[src/rtl/uart_rx_if.sv]
// Receive-side byte handshake between uart_rx and its consumer.
// The master drives the held byte and status flags; the slave drives ready.
interface uart_rx_if;
    logic [7:0] rx_data;
    logic       rx_frame_err;
    logic       rx_valid;
    logic       rx_ready;
    logic       rx_overrun;

    modport master (
        output rx_data,
        output rx_frame_err,
        output rx_valid,
        output rx_overrun,
        input  rx_ready
    );

    modport slave (
        input  rx_data,
        input  rx_frame_err,
        input  rx_valid,
        input  rx_overrun,
        output rx_ready
    );
endinterface

[src/rtl/uart_rx.sv]
// 8N1 UART receiver with a programmable bit period and a one-entry holding register.
// A held-low line after a framing error is parked in a break state until it returns high.
module uart_rx #(
    parameter int unsigned DIV_W = 16
) (
    input  logic             clk,
    input  logic             reset_in,
    input  logic             rxd,
    input  logic [DIV_W-1:0] clkdiv,
    output logic             busy,
    uart_rx_if.master        rx
);

    localparam logic [2:0] StIdle  = 3'd0;
    localparam logic [2:0] StStart = 3'd1;
    localparam logic [2:0] StData  = 3'd2;
    localparam logic [2:0] StStop  = 3'd3;
    localparam logic [2:0] StBreak = 3'd4;

    logic [1:0]       sync_q;
    logic             rxs;
    logic [2:0]       state_q, state_d;
    logic [DIV_W-1:0] cnt_q, cnt_d;
    logic [DIV_W-1:0] div_q, div_d;
    logic [2:0]       idx_q, idx_d;
    logic [7:0]       shreg_q, shreg_d;
    logic [7:0]       data_q, data_d;
    logic             ferr_q, ferr_d;
    logic             valid_q, valid_d;
    logic             ovr_q, ovr_d;
    logic             sample;
    logic             frame_done;
    logic             frame_ferr;
    logic             accept;

    assign rxs    = sync_q[1];
    assign sample = (cnt_q == '0);
    assign accept = valid_q && rx.rx_ready;

    always_comb begin
        state_d    = state_q;
        cnt_d      = cnt_q;
        div_d      = div_q;
        idx_d      = idx_q;
        shreg_d    = shreg_q;
        frame_done = 1'b0;
        frame_ferr = 1'b0;

        if (state_q != StIdle) begin
            cnt_d = sample ? (div_q - DIV_W'(1)) : (cnt_q - DIV_W'(1));
        end

        case (state_q)
            StIdle: begin
                if (!rxs) begin
                    // Half-period preload puts every later sample mid-bit.
                    div_d   = clkdiv;
                    cnt_d   = (clkdiv >> 1) - DIV_W'(1);
                    state_d = StStart;
                end
            end
            StStart: begin
                if (sample) begin
                    if (!rxs) begin
                        state_d = StData;
                        idx_d   = 3'd0;
                    end else begin
                        state_d = StIdle;
                    end
                end
            end
            StData: begin
                if (sample) begin
                    shreg_d = {rxs, shreg_q[7:1]};
                    idx_d   = idx_q + 3'd1;
                    if (idx_q == 3'd7) begin
                        state_d = StStop;
                    end
                end
            end
            StStop: begin
                if (sample) begin
                    frame_done = 1'b1;
                    frame_ferr = !rxs;
                    state_d    = rxs ? StIdle : StBreak;
                end
            end
            StBreak: begin
                if (rxs) begin
                    state_d = StIdle;
                end
            end
            default: state_d = StIdle;
        endcase
    end

    always_comb begin
        data_d  = data_q;
        ferr_d  = ferr_q;
        valid_d = valid_q;
        ovr_d   = ovr_q;

        if (frame_done) begin
            if (!valid_q || accept) begin
                data_d  = shreg_q;
                ferr_d  = frame_ferr;
                valid_d = 1'b1;
                if (accept) begin
                    ovr_d = 1'b0;
                end
            end else begin
                ovr_d = 1'b1;
            end
        end else if (accept) begin
            valid_d = 1'b0;
            ovr_d   = 1'b0;
        end
    end

    always_ff @(posedge clk) begin
        if (!reset_in) begin
            sync_q  <= 2'b11;
            state_q <= StIdle;
            cnt_q   <= '0;
            div_q   <= '0;
            idx_q   <= 3'd0;
            shreg_q <= 8'h00;
            data_q  <= 8'h00;
            ferr_q  <= 1'b0;
            valid_q <= 1'b0;
            ovr_q   <= 1'b0;
        end else begin
            sync_q  <= {sync_q[0], rxd};
            state_q <= state_d;
            cnt_q   <= cnt_d;
            div_q   <= div_d;
            idx_q   <= idx_d;
            shreg_q <= shreg_d;
            data_q  <= data_d;
            ferr_q  <= ferr_d;
            valid_q <= valid_d;
            ovr_q   <= ovr_d;
        end
    end

    assign rx.rx_data      = data_q;
    assign rx.rx_frame_err = ferr_q;
    assign rx.rx_valid     = valid_q;
    assign rx.rx_overrun   = ovr_q;
    assign busy            = (state_q != StIdle);

endmodule

[src/flat_wrapper.sv]
// flat-port wrapper written by rule: the top's interface ports become plain ports
module uart_rx_flat 
#(
    parameter int unsigned DIV_W = 16
)
  (clk, reset_in, rxd, clkdiv, busy, rx_rx_data, rx_rx_frame_err, rx_rx_valid, rx_rx_overrun, rx_rx_ready);
  uart_rx_if rx_i ();
  input  logic clk;
  input  logic reset_in;
  input  logic rxd;
  input  logic [DIV_W-1:0] clkdiv;
  output logic busy;
  output wire logic [$bits(rx_i.rx_data)-1:0] rx_rx_data;
  output wire logic [$bits(rx_i.rx_frame_err)-1:0] rx_rx_frame_err;
  output wire logic [$bits(rx_i.rx_valid)-1:0] rx_rx_valid;
  output wire logic [$bits(rx_i.rx_overrun)-1:0] rx_rx_overrun;
  input wire logic [$bits(rx_i.rx_ready)-1:0] rx_rx_ready;
  assign rx_rx_data = rx_i.rx_data;
  assign rx_rx_frame_err = rx_i.rx_frame_err;
  assign rx_rx_valid = rx_i.rx_valid;
  assign rx_rx_overrun = rx_i.rx_overrun;
  assign rx_i.rx_ready = rx_rx_ready;
  uart_rx #(.DIV_W(DIV_W)) u_core (.clk(clk), .reset_in(reset_in), .rxd(rxd), .clkdiv(clkdiv), .busy(busy), .rx(rx_i));
endmodule
[config.mk]
export PLATFORM = asap7
export DESIGN_NAME = uart_rx_flat
export DESIGN_NICKNAME = d
export VERILOG_FILES = /design/src/rtl/uart_rx_if.sv /design/src/rtl/uart_rx.sv /design/src/flat_wrapper.sv
export SDC_FILE = /design/constraint.sdc
export NUM_CORES = 1
export LEC_CHECK = 0
export BUFFER_PORTS_ARGS = -buffer_cell BUFx2_ASAP7_75t_R
export CORE_MARGIN = 0.5
export CORE_UTILIZATION = 31
export CORNER = BC
export CTS_CLUSTER_DIAMETER = 15
export DETAILED_ROUTE_END_ITERATION = 8
export PLACE_DENSITY = 0.55
export SLEW_MARGIN = 0
export SYNTH_ARGS = -nofsm -noshare
export SYNTH_HDL_FRONTEND = slang
export SYNTH_SLANG_ARGS = --single-unit
export TNS_END_PERCENT = 5
[constraint.sdc]
# times in ps, capacitances in fF
create_clock -name clk -period 200 [get_ports clk]
set_clock_uncertainty 10 [all_clocks]
set_input_delay 10 -clock clk [delete_from_list [all_inputs] [get_ports clk]]
set_output_delay 10 -clock clk [all_outputs]
set_load 10 [all_outputs]
==> reports/results.txt, run 1 <==
The flow ran to the end, but the final reports show violations. The checks that failed: setup timing. Prior to clock tree synthesis, the placed netlist has a worst setup slack of -14.4 ps. The signal on the critical path passes through AND3x2 -> OA211x2 -> AO21x1 -> OR4x1 -> NAND3x1 -> AND4x1. The floorplan step set the die height to 13.9 um. The per-instance average area after synthesis is 0.127 um2, and the cell area after synthesis is 51.7 um2.

The synthesized netlist devotes 0% of its cell area to adder and majority cells. Registers are responsible for 36.3% of the overall power. Synthesis produced a netlist with a net count of 428. In this run the number of H-tree levels came out at 3. Counting cells, the worst reg-to-reg path comes to 6. The synthesized design contains 59 register bits.

The area growth from synthesis to layout is 32.4%. The number of endpoints with negative hold slack in the final report is 0. The total global routing overflow came out at 0. The data arrival time of the worst path is 241 ps, and the largest fanout on the critical path is 6. The die covers 194 um2. Buffers added to address setup during post-CTS repair amount to 0. Summing the areas of all compound-gate instances in the mapped netlist gives 28.9% of the synthesized area. From left edge to right edge, the die measures 13.9 um.

The number of buffers on the longest clock path came out at 2. Worst setup path endpoint: u_core.cnt_q[11]$_SDFF_PN0_. The first global-routing pass estimated 1980 um of wire. Across the run, the number of max-cap violations was 0. Setup repair after global routing could not meet its margin everywhere.

For this design the total switching power over the nets is 422 uW. Leaving out fill and tap cells, the most frequent cells in the layout are 72 x BUFx2_ASAP7_75t_R, 72 x BUFx3_ASAP7_75t_R, 59 x DFFHQNx1_ASAP7_75t_R, 50 x NAND2x1_ASAP7_75t_R, 44 x OA211x2_ASAP7_75t_R. The layout has 797 filler cells. In this run the clock root is driven by a BUFx4_ASAP7_75t_R. During placement, the flow inserted port buffers numbering 31. The initial utilization of the core area, before any placement, comes to 31.7%. The worst pin sits at a relative slew slack of 83.1%. For the sequential element share of the synthesized area, the log shows 33.3%.

In this run the worst hold path is classified as input pin to register. For flop-to-flop paths, the worst setup slack is -13 ps. For the post-route worst setup slack, the log shows -13.1 ps. The count of unresolved DRC violations after routing was 0; the share of the clock period used by the worst path after layout was 107%. Wires add up to 1260 um.

The startpoint type of the worst setup path was a register. For the finished layout, the period the worst path requires is 213 ps. The number of cells traversed by the worst hold path is 4, and the total number of nets in the final design is 572. The antenna cell count is 0.

Entering global routing, the biggest net connects 28 pins. Counting every instance in the synthesized netlist gives 408. The setup path with the least slack is of type register to register. Data on the critical path is required at its endpoint by 228 ps.

The peak per-stage delay on the critical path was 42 ps. In this run the critical register-to-register path is launched from u_core.cnt_q[3]$_SDFF_PN0_. The total of warnings raised by yosys is 1, and the count of distinct cell types in the synthesized netlist is 33. The average vias per placed instance is 6.75. The clock net in this run drives a total of 59 sinks. For the number of setup violations in the final report, the log shows 30. For the peak supply drop, the log shows 4040 uV. Combinational cells account for 36.4% of the total power.

Clock-pin slew was measured on the worst setup and hold paths at 16 ps. Number of buffers created by CTS: 9. The core region is 163 um2. Before antenna repair, the detailed router went through 2 iterations. Share of synthesized cell area in and, or, nand and nor gates: 26.7%. The tools report the total negative slack as -134 ps.

In this run switching power makes up 31.6% of total power. Across every metal layer, demand over resource in global routing totals 8.18%. The source of the critical timing path was u_core.cnt_q[3]$_SDFF_PN0_.

The tools report the initial DRC count as 47. The max-slew violation total from the final report was 0; the clock insertion delay at the later pin of the skew report was 47 ps. For the internal power of the cells, the log shows 914 uW.

For the pin with the worst max-slew slack, the measured transition is 53.9 ps. TritonCTS built the clock tree. Number of global-route vias before repair: 4107. Dividing the detail-routed wire length by the instance count gives 1.93 um. In this run the count of I/O pins placed on the die edge is 32. Of the cells placed in the final design, the portion with a size suffix greater than 1 is 53.9%.

Summing over every cut layer, the via total after detailed routing is 4392. The parity-gate share of the synthesized area counting xor and xnor cells was 4.37%; the number of antenna-violating nets in the routed design was 0. On the critical path, the stage with the largest delay is an instance of DFFHQNx1_ASAP7_75t_R. In this run, the clock network consumes 27.3% of the power. Critical path capture point type: a register. In this run the critical register-to-register path is captured at u_core.cnt_q[11]$_SDFF_PN0_.

In this run the core area contains 47 standard-cell rows. The run gives 4.69 GHz as the top achievable clock speed. By area, the combinational part of the netlist is dominated by compound AO/OA/AOI/OAI gates. The last weighted congestion value of the routability-driven placer was 0.587.

The analysis attributes to cell leakage a power of 0.0492 uW. In this run the power density over the cells is 19500 mW/mm2. The wire-length estimate of the detail-placed layout is 940 um.
power groups by stage:
stage | Combinational, uW | Sequential (uW) | Clock (uW)
2_1_floorplan | 318 | 507 | 0
3_3_place_gp | 460 | 500 | 0
3_5_place_dp | 462 | 501 | 0
4_1_cts | 482 | 486 | 368
5_1_grt | 501 | 486 | 382
6_report | 486 | 485 | 364
state kept, by name, summed over array words and instances (netlist names), 2 cells and up:
| signal | flops |
|---|---|
| u_core.div_q | 16 |
| u_core.rx.rx_data | 8 |
| u_core.idx_q | 3 |
| u_core.state_q | 3 |
| u_core.sync_q | 2 |
| u_core.shreg_q | 8 |
| u_core.cnt_q | 16 |
worst min path at each step:
stage / startpoint / end / slack [ps]
floorplan: rx_rx_ready / u_core.rx.rx_overrun$_SDFF_PN0_ / 2
global placement: rx_rx_ready / u_core.rx.rx_overrun$_SDFF_PN0_ / 15
detailed placement: rx_rx_ready / u_core.rx.rx_overrun$_SDFF_PN0_ / 15
CTS: rxd / u_core.sync_q[0]$_SDFF_PN1_ / 0.02
global route: clkdiv[4] / u_core.div_q[4]$_SDFFE_PN0P_ / 0.004
finish: clkdiv[4] / u_core.div_q[4]$_SDFFE_PN0P_ / 2
timing repair:
action,4_1_cts,5_1_grt
endpoints found under the hold margin,26,3
pin swaps,6,6
resized for setup,5,1
hold buffers,39,3
cloned,0,0
endpoints found under the setup margin,34,37
cells in the mapped netlist, drive strengths merged:
cell type / n / area share, %
OA211: 44 / 9.9
OR3: 10 / 1.7
AND5: 3 / 0.68
DFFHQN: 59 / 33
AO31: 2 / 0.90
AND2: 19 / 3.2
XNOR2: 12 / 3.7
AND3: 16 / 2.7
AND4: 10 / 2.0
INV: 39 / 3.3
OA31: 6 / 2.5
NAND2: 52 / 8.8
OAI21: 11 / 2.5
XOR2: 2 / 0.62
NOR2: 13 / 2.2
OR4: 8 / 1.6
AO211: 1 / 0.45
BUF: 23 / 3.4
NAND3: 6 / 1.9
AO32: 2 / 0.45
OR5: 7 / 1.6
AOI221: 1 / 0.39
AOI21: 10 / 2.3
AO21: 21 / 3.6
AOI211: 2 / 0.68
OA21: 27 / 5.3
OR2: 2 / 0.34
worst max-delay path: cells and delay by family, from the launching register on:
family             cells  cell delay (ps)
and+or+nand+nor        4               97
DFF                    1               42
AOI/OAI and AO/OA      2               53
layer usage:
layer  vias to the layer above  track usage [%]  wire length [um]
M7                           -                0                 0
M6                           0                0                 0
M5                           0             2.46                27
M4                          46             1.54                71
M3                         196             17.1               644
M2                        2413             18.3               511
M1                        1737                -                 -
cell families after synthesis:
group,count (synthesis)
buffers and inverters,62
AO/OA/AOI/OAI,127
AND/OR/NAND/NOR,146
XOR/XNOR,14
flip-flops,59
per-stage QoR:
stage	power [uW]	cell area, um2	hold WS [ps]	utilization [%]	std cells
floorplan	826	52.6	1.55	-	408
global placement	960	63.5	14.6	38.9	593
detailed placement	963	63.5	15.2	38.9	593
CTS	1340	68.3	0.0172	41.9	648
global route	1370	68.5	0.00364	42.0	651
finish	1340	68.5	1.63	42.0	651
area by class of cell:
cell class | instances | area (um2) | area share [%]
Multi-Input combinational cell | 287 | 31.8 | 46.4
Timing Repair Buffer | 156 | 13.3 | 19.4
Tap cell | 94 | 2.74 | 4.00
Sequential cell | 59 | 17.2 | 25.1
Clock buffer | 13 | 1.50 | 2.19
Inverter | 39 | 1.74 | 2.53
Clock inverter | 3 | 0.219 | 0.319
Note: power is estimated with default switching activity, not from simulation.
==> run 2, diff against run 1 <==
--- a/config.mk
+++ b/config.mk
@@ -11,8 +11,7 @@
 export CORNER = BC
 export CTS_CLUSTER_DIAMETER = 15
 export DETAILED_ROUTE_END_ITERATION = 8
-export PLACE_DENSITY = 0.55
-export SLEW_MARGIN = 0
+export PLACE_DENSITY = 0.53
 export SYNTH_ARGS = -nofsm -noshare
 export SYNTH_HDL_FRONTEND = slang
 export SYNTH_SLANG_ARGS = --single-unit
==> constraint.sdc (replaced) <==
# times in ps, capacitances in fF
create_clock -name clk -period 240 [get_ports clk]
set_clock_uncertainty 10 [all_clocks]
set_input_delay 12 -clock clk [delete_from_list [all_inputs] [get_ports clk]]
set_output_delay 12 -clock clk [all_outputs]
set_load 10 [all_outputs]
==> reports/results.txt, run 2 (synthesis results as in run 1) <==
TritonCTS built the clock tree. Entering global routing, the biggest net connects 34 pins. The area growth from synthesis to layout is 20.9%. The data arrival time of the worst path came out at 264 ps. The tools report the number of endpoints with negative hold slack in the final report as 0.

The run finished with clean final reports. Summed over all cells, the static leakage comes to 0.0414 uW. After the last flow step, the layout net total stands at 514.

Start of the worst register-to-register path: u_core.cnt_q[15]$_SDFF_PN0_. Summing over every cut layer, the via total after detailed routing is 4147. The clock passes through at most 2 buffers. Max-slew violation total from the final report: 0. After clock tree synthesis, the clock-pin slew on the worst setup and hold paths is 17 ps. For the area of the die, the log shows 194 um2. Peak per-stage delay on the critical path: 51 ps.

The logs give 0 for the post-CTS setup buffer count and 3807 for the number of global-route vias before repair. After filler insertion, the fill cell instance count of the layout stands at 812. For the effective utilization at floorplan, the log shows 31.7%. The count of unresolved DRC violations after routing was 0. For the worst slew margin relative to its limit, the log shows 79.6%. The total core area came out at 163 um2.

After layout, the minimum clock period comes to 235 ps. For the number of antenna-violating nets in the routed design, the log shows 0. The max-cap check violation count is 0, and the initial DRC count is 112.

For this design the top-level I/O count stands at 32. Dividing total power by cell area gives a power density of 17300 mW/mm2. For the worst-skew pair, the clock arrives at the later sink with an insertion delay of 47 ps. The category of cells accounting for the largest share of critical-path delay was simple AND/OR/NAND/NOR gates. The global-route wire length before repair was 1850 um. Traced cell by cell, the critical path runs through AND3x1 -> NAND2x1 -> BUFx3 -> OA31x2 -> AND4x1 -> XNOR2x2 -> AO21x1. Input and output buffers added on the ports amount to 31. The tools report the source of the critical timing path as u_core.cnt_q[15]$_SDFF_PN0_. The total negative slack was 0 ps.

Of the cells placed in the final design, the portion with a size suffix greater than 1 is 46.9%. For this block, the routed nets add up to 1160 um of wire. In the layout the commonest cells are 72 x BUFx2_ASAP7_75t_R, 59 x DFFHQNx1_ASAP7_75t_R, 52 x NAND2x1_ASAP7_75t_R, 44 x OA211x2_ASAP7_75t_R, 37 x INVx1_ASAP7_75t_R. The site row count is 47, and the peak supply drop is 3570 uV. The tree is rooted in a BUFx4_ASAP7_75t_R. 0 antenna diodes ended up in the layout. Routability-driven placement finished with a final weighted congestion of 0.593. The vertical die dimension was 13.9 um.

The tools report the area of the multi-input gates as 31.2 um2. From left edge to right edge, the die measures 13.9 um. The count of TritonRoute iterations in the first routing pass was 4.

The tools report the beginning of the worst hold path as rx_rx_ready. Number of buffer and inverter instances along the worst setup path: 1. The worst setup path is captured at a register. The deepest level of the CTS H-tree was 3; the share of the clock period used by the worst path after layout was 97.8%. The cell with the largest stage delay on the worst path is DFFHQNx1_ASAP7_75t_R.

The setup path with the least slack is of type register to register. The min-delay analysis places its worst path in the category input pin to register. Summed over all layers, the global routing overflow is 0. The most common cell after layout, fill and taps aside was BUFx2_ASAP7_75t_R. Setup violations remaining at the end of the flow were counted as 0. The critical path required time was 269 ps; the number of buffers created by CTS was 9. CTS saw 59 sinks. The measured slew at the worst slew-check pin was 65.3 ps; the largest fanout on the critical path was 8. The worst setup path is launched from a register.

The overall routing resource usage is 7.58%. Setup repair after global routing left no endpoint under its margin. The average vias per placed instance is 6.99.

Power comes to 1080 uW. Derived from the worst setup path, the maximum achievable clock frequency is 4.26 GHz. Summed over all nets, the half-perimeter wirelength after detailed placement is 839 um. Across the whole layout, storage elements account for 17.2 um2.

Dividing the detail-routed wire length by the instance count gives 1.95 um. The largest registers in the layout are u_core.cnt_q x16, u_core.div_q x16.
## run 2: cell types whose count changed in the layout (fill, tap and decap cells not counted), moves of 2 or more
cell / change
AND2x2_ASAP7_75t_R: +4
AND3x1_ASAP7_75t_R: +3
BUFx6f_ASAP7_75t_R: -9
NAND2x1_ASAP7_75t_R: +2
NAND2x2_ASAP7_75t_R: -2
AND2x4_ASAP7_75t_R: -4
AND3x2_ASAP7_75t_R: -2
BUFx12_ASAP7_75t_R: +2
BUFx3_ASAP7_75t_R: -49
## run 2: cell type report
cell class              count  share of cell area (%)
clock buffers              14                    2.96
flip-flops and latches     59                    27.5
multi-input cells         287                    49.8
repair buffers             98                    12.3
clock inverters             2                   0.233
inverters                  39                    2.77
well taps                  94                    4.38
## run 2: tightest hold or removal path, cell delays in order
cell and delay (ps):
BUFx2_ASAP7_75t_R 10, BUFx2_ASAP7_75t_R 11, BUFx2_ASAP7_75t_R 13, AOI221x1_ASAP7_75t_R 11, BUFx2_ASAP7_75t_R 14
## run 2: power breakdown
| group | internal (uW) | leakage (uW) | switching (uW) |
|---|---|---|---|
| combinational | 162 | 0.0301 | 166 |
| sequential | 394 | 0.00961 | 15.0 |
| clock | 197 | 0.00164 | 149 |
## run 2: timing repair
item,CTS,global route
gates cloned,0,0
hold buffers,41,0
endpoints found under the setup margin,1,1
gates resized for setup,2,1
endpoints found under the hold margin,26,0
## run 2: metal layers
layer / vias up / routed length, um / GRT usage [%]
M6: 0 / 0 / 0
M4: 44 / 78 / 1.54
M2: 2242 / 478 / 17.5
M5: 0 / 42 / 3.02
M3: 240 / 556 / 14.8
M7: - / 0 / 0
M1: 1621 / - / -
## run 2: worst paths after layout
path	to	slack [ps]	cells past startpoint
worst min-delay path	u_core.rx.rx_overrun$_SDFF_PN0_	3	5
worst max-delay path	u_core.cnt_q[7]$_SDFF_PN0_	5	7
worst max register to register	u_core.cnt_q[7]$_SDFF_PN0_	5	7
worst min register to register	u_core.sync_q[1]$_SDFF_PN1_	21	1
## run 2: through the flow
stage                     cell area, um2  cells  setup slack (ps)  hold slack [ps]  util (%)
after floorplan                     51.7    408              6.41             3.55         -
after global placement              57.4    536              5.24             16.9      35.2
after detailed placement            57.4    536              3.90             17.1      35.2
after CTS                           62.4    593              4.02             1.17      38.3
after global routing                62.5    593             0.630             1.62      38.3
final                               62.5    593              5.32             2.95      38.3
==> run 3, diff against run 2 <==
--- a/config.mk
+++ b/config.mk
@@ -5,13 +5,15 @@
 export SDC_FILE = /design/constraint.sdc
 export NUM_CORES = 1
 export LEC_CHECK = 0
-export BUFFER_PORTS_ARGS = -buffer_cell BUFx2_ASAP7_75t_R
+export ABC_AREA = 1
+export CORE_ASPECT_RATIO = 1.4
 export CORE_MARGIN = 0.5
 export CORE_UTILIZATION = 31
 export CORNER = BC
 export CTS_CLUSTER_DIAMETER = 15
 export DETAILED_ROUTE_END_ITERATION = 8
-export PLACE_DENSITY = 0.53
+export DONT_BUFFER_PORTS = 1
+export PLACE_DENSITY = 0.51
 export SYNTH_ARGS = -nofsm -noshare
 export SYNTH_HDL_FRONTEND = slang
 export SYNTH_SLANG_ARGS = --single-unit
==> reports/results.txt, run 3 <==
The internal power of the cells was 1280 uW; the clock input transition at the sequential cells of the worst setup and hold paths was 15 ps. Setup repair after global routing could not meet its margin everywhere. Dividing the final minimum period by the clock period gives 103%.

The number of synthesized register bits was 59. The largest total area in the synthesized netlist belongs to DFFHQNx1_ASAP7_75t_R. The run gives 437 as the post-synth net total.

Summed over its instances, the top area cell type makes up 34.6% of the synthesized netlist area. Summed over all nets, the half-perimeter wirelength after detailed placement is 760 um. The routed via count was 3805. The setup path with the least slack is of type register to register. The number of setup violations in the final report came out at 6. Among all flip-flop cells after synthesis, the most frequent one is DFFHQNx1_ASAP7_75t_R. After synthesis, the cell types taking the most area are DFFHQNx1_ASAP7_75t_R 35%, AOI21x1_ASAP7_75t_R 10%, OA21x2_ASAP7_75t_R 9.2%. The core region is 158 um2.

The final layout contains 573 nets. Routability-driven placement finished with a final weighted congestion of 0.554. The tools report the top-level I/O count as 32.

Data arrival time of the worst path: 272 ps. The tightest min-delay check is of the input pin to register type. Cell area after synthesis: 49.7 um2.

STA classifies the critical path endpoint as a register. The tools report the overall routing resource usage as 7.44%. Layer carrying the most global-route usage: M3. The count of TritonRoute iterations in the first routing pass came out at 3. The run finished, with violations left. In this run the number of H-tree levels came out at 3. Subtracting the final worst setup slack from the clock period gives 247 ps.

The largest registers in the layout are u_core.cnt_q x16, u_core.div_q x16. In the final layout, the share of cells above drive strength 1 is 46.2%. The number of port buffers came out at 0.

Most common cell after layout, fill and taps aside: BUFx2_ASAP7_75t_R. Once layout is done, the placed cells without fillers occupy 64.7 um2. The commonest cells after synthesis are 76 x INVx1_ASAP7_75t_R, 59 x DFFHQNx1_ASAP7_75t_R, 45 x OA21x2_ASAP7_75t_R, 44 x AOI21x1_ASAP7_75t_R, 35 x NAND2x1_ASAP7_75t_R.

Power spread over the standard cell area amounts to 34000 mW/mm2. Counting every sink on the clock net gives 59. Of all nets on the critical path, the largest fanout is 5. The logs give 73.2% for the worst slew margin relative to its limit and 3859 for the number of global-route vias before repair. The share of total power dissipated in the clock network is 14.5%.

The tools report the initial DRC count as 22. The vertical die dimension is 16.0 um, and the number of antenna-violating nets in the routed design is 0. For the worst setup path, the data required time is 265 ps. Synthesis instantiated 32 different standard cells from the library. Once the floorplan was initialized, standard cells occupied 31.5% of the core.

Max-cap check violation count: 0. The number of clock buffers added by TritonCTS is 9. Counting along the longest clock path gives a buffer depth of 2.

The run gives -6.58 ps as the post-route worst setup slack. The tools report the antenna cell count as 0. After detailed routing, the number of remaining DRC violations is 0. The routed design has 1060 um of wire. The analysis attributes to net switching a power of 915 uW.

The library cells used most frequently in the layout, excluding fill and tap cells, are 95 x BUFx2_ASAP7_75t_R, 76 x INVx1_ASAP7_75t_R, 58 x DFFHQNx1_ASAP7_75t_R, 45 x OA21x2_ASAP7_75t_R, 45 x BUFx3_ASAP7_75t_R. The global-route wire length before repair is 1760 um, and the total of warnings raised by yosys is 1. The M2 usage came out at 14.5%.

The max-slew violation total from the final report is 0, and the average vias per placed instance is 5.70. In the post-synthesis netlist, the cell with the most instances is INVx1_ASAP7_75t_R. Global routing used 17.1% of the available M3 tracks.

In this run, the combinational gates consume 61.1% of the power. Of the total power, registers draw 24.5%. Clock insertion delay at the later pin of the skew report: 46 ps. TritonCTS built the clock tree. The final reports fail on setup timing.

From left edge to right edge, the die measures 11.7 um. The die covers 187 um2. For this run, global-route usage on M4 was measured as 1.87%. The site row count came out at 55. The async set-or-reset flop fraction in the synthesized netlist was 0%.

The worst-case IR drop observed on VDD is 8910 uV. Summed over all cells, the static leakage comes to 0.0426 uW. Global routing finished with a remaining overflow of 0.

After detailed routing, the average wire length per cell comes to 1.59 um. The area growth from synthesis to layout is 30.1%. The run gives 0 as the number of endpoints with negative hold slack in the final report. The post-route worst hold slack is 2.59 ps.

The startpoint type of the worst setup path is a register. The tools report the utilization after layout as 41.0%. The switching share of power was 41.6%; the measured slew at the worst slew-check pin was 85.7 ps.

The post-synthesis cell count is 417, and the per-instance average area after synthesis is 0.119 um2. Entering global routing, the biggest net connects 30 pins. The run gives 55.4 um2 as the area after detailed placement.

The filler cell count in the final layout was 834; the top achievable clock speed was 4.06 GHz. The cell at the root of the clock tree was BUFx4_ASAP7_75t_R. Summing the sequential cell areas from Yosys gives 34.6% of the chip area.
## run 3: cell count changes after synthesis, moves of 8 or more
cell and delta:
AND3x1_ASAP7_75t_R -10, AOI21x1_ASAP7_75t_R +34, OA211x2_ASAP7_75t_R -32, OA21x2_ASAP7_75t_R +18, INVx1_ASAP7_75t_R +38, NAND2x2_ASAP7_75t_R +10
XNOR2x2_ASAP7_75t_R -8, NOR2x1_ASAP7_75t_R +10, NAND2x1_ASAP7_75t_R -17, AO21x1_ASAP7_75t_R +13
## run 3: cell type report
type                    instances  area [um2]  area share, %
multi-input cells             264        27.9           43.2
well taps                     110        3.21           4.96
repair buffers                139        10.9           16.9
inverters                      80        3.57           5.52
clock buffers                  16        1.84           2.84
flip-flops and latches         59        17.2           26.6
## run 3: metal layers
layer  vias to the layer above  wire [um]
M7                           -          0
M5                           0         21
M4                          21         50
M6                           0          0
M1                        1626          -
M3                         115        603
M2                        2043        385
## run 3: critical path: stages, from the launching register on
cell and delay (ps):
DFFHQNx2_ASAP7_75t_R 46, NAND2x2_ASAP7_75t_R 9, NOR2x2_ASAP7_75t_R 11, NAND2x2_ASAP7_75t_R 8, NOR2x2_ASAP7_75t_R 12, BUFx6f_ASAP7_75t_R 16, AOI21x1_ASAP7_75t_R 11, NAND2x1_ASAP7_75t_R 16
NOR2x2_ASAP7_75t_R 12, NAND2x2_ASAP7_75t_R 20, NOR2x2_ASAP7_75t_R 14, NAND2x2_ASAP7_75t_R 11, INVx2_ASAP7_75t_R 8, NAND2x1_ASAP7_75t_R 9, NAND2x1_ASAP7_75t_R 8, AOI21x1_ASAP7_75t_R 9
## run 3: timing repair
action	in CTS	in global routing
hold buffers	93	0
pin swaps	11	5
cloned	0	0
endpoints found under the setup margin	7	13
gates resized for setup	3	1
hold endpoints to repair	51	0
setup buffers	5	1
## run 3: final timing paths
path	startpoint	endpoint	depth (start not counted)	slack (ps)
max	u_core.cnt_q[14]$_SDFF_PN0_	u_core.cnt_q[13]$_SDFF_PN0_	15	-7
min	clkdiv[15]	u_core.cnt_q[14]$_SDFF_PN0_	6	3
max reg2reg	u_core.cnt_q[14]$_SDFF_PN0_	u_core.cnt_q[13]$_SDFF_PN0_	15	-7
min reg2reg	u_core.shreg_q[0]$_SDFFE_PN0P_	u_core.rx.rx_data[0]$_SDFFE_PN0P_	1	26
## run 3: cell families (layout without fill, tap and decap cells)
| logic type | after synthesis | after routing | share of synthesized area (%) |
|---|---|---|---|
| AND/OR/NAND/NOR | 106 | 106 | 21.2 |
| flip-flops | 59 | 59 | 34.6 |
| buffers and inverters | 94 | 235 | 9.41 |
| XOR/XNOR | 7 | 7 | 2.26 |
| AO/OA/AOI/OAI | 151 | 151 | 32.6 |
## run 3: power by group through the flow
stage	clock network (uW)	registers, uW	logic [uW]
global placement	0	551	1210
CTS	325	538	1340
floorplan	0	553	948
global route	335	542	1400
detailed placement	0	551	1210
finish	319	538	1340
## run 3: per-stage QoR
step	std cells	total power [uW]	worst slack (ps)	TNS, ps
floorplan	417	1500	-3.75	-8.49
global placement	553	1760	-5.02	-18.2
detailed placement	553	1760	-7.24	-30.8
CTS	667	2200	-6.94	-14.4
global route	668	2280	-19.2	-120
finish	668	2200	-6.58	-17.3
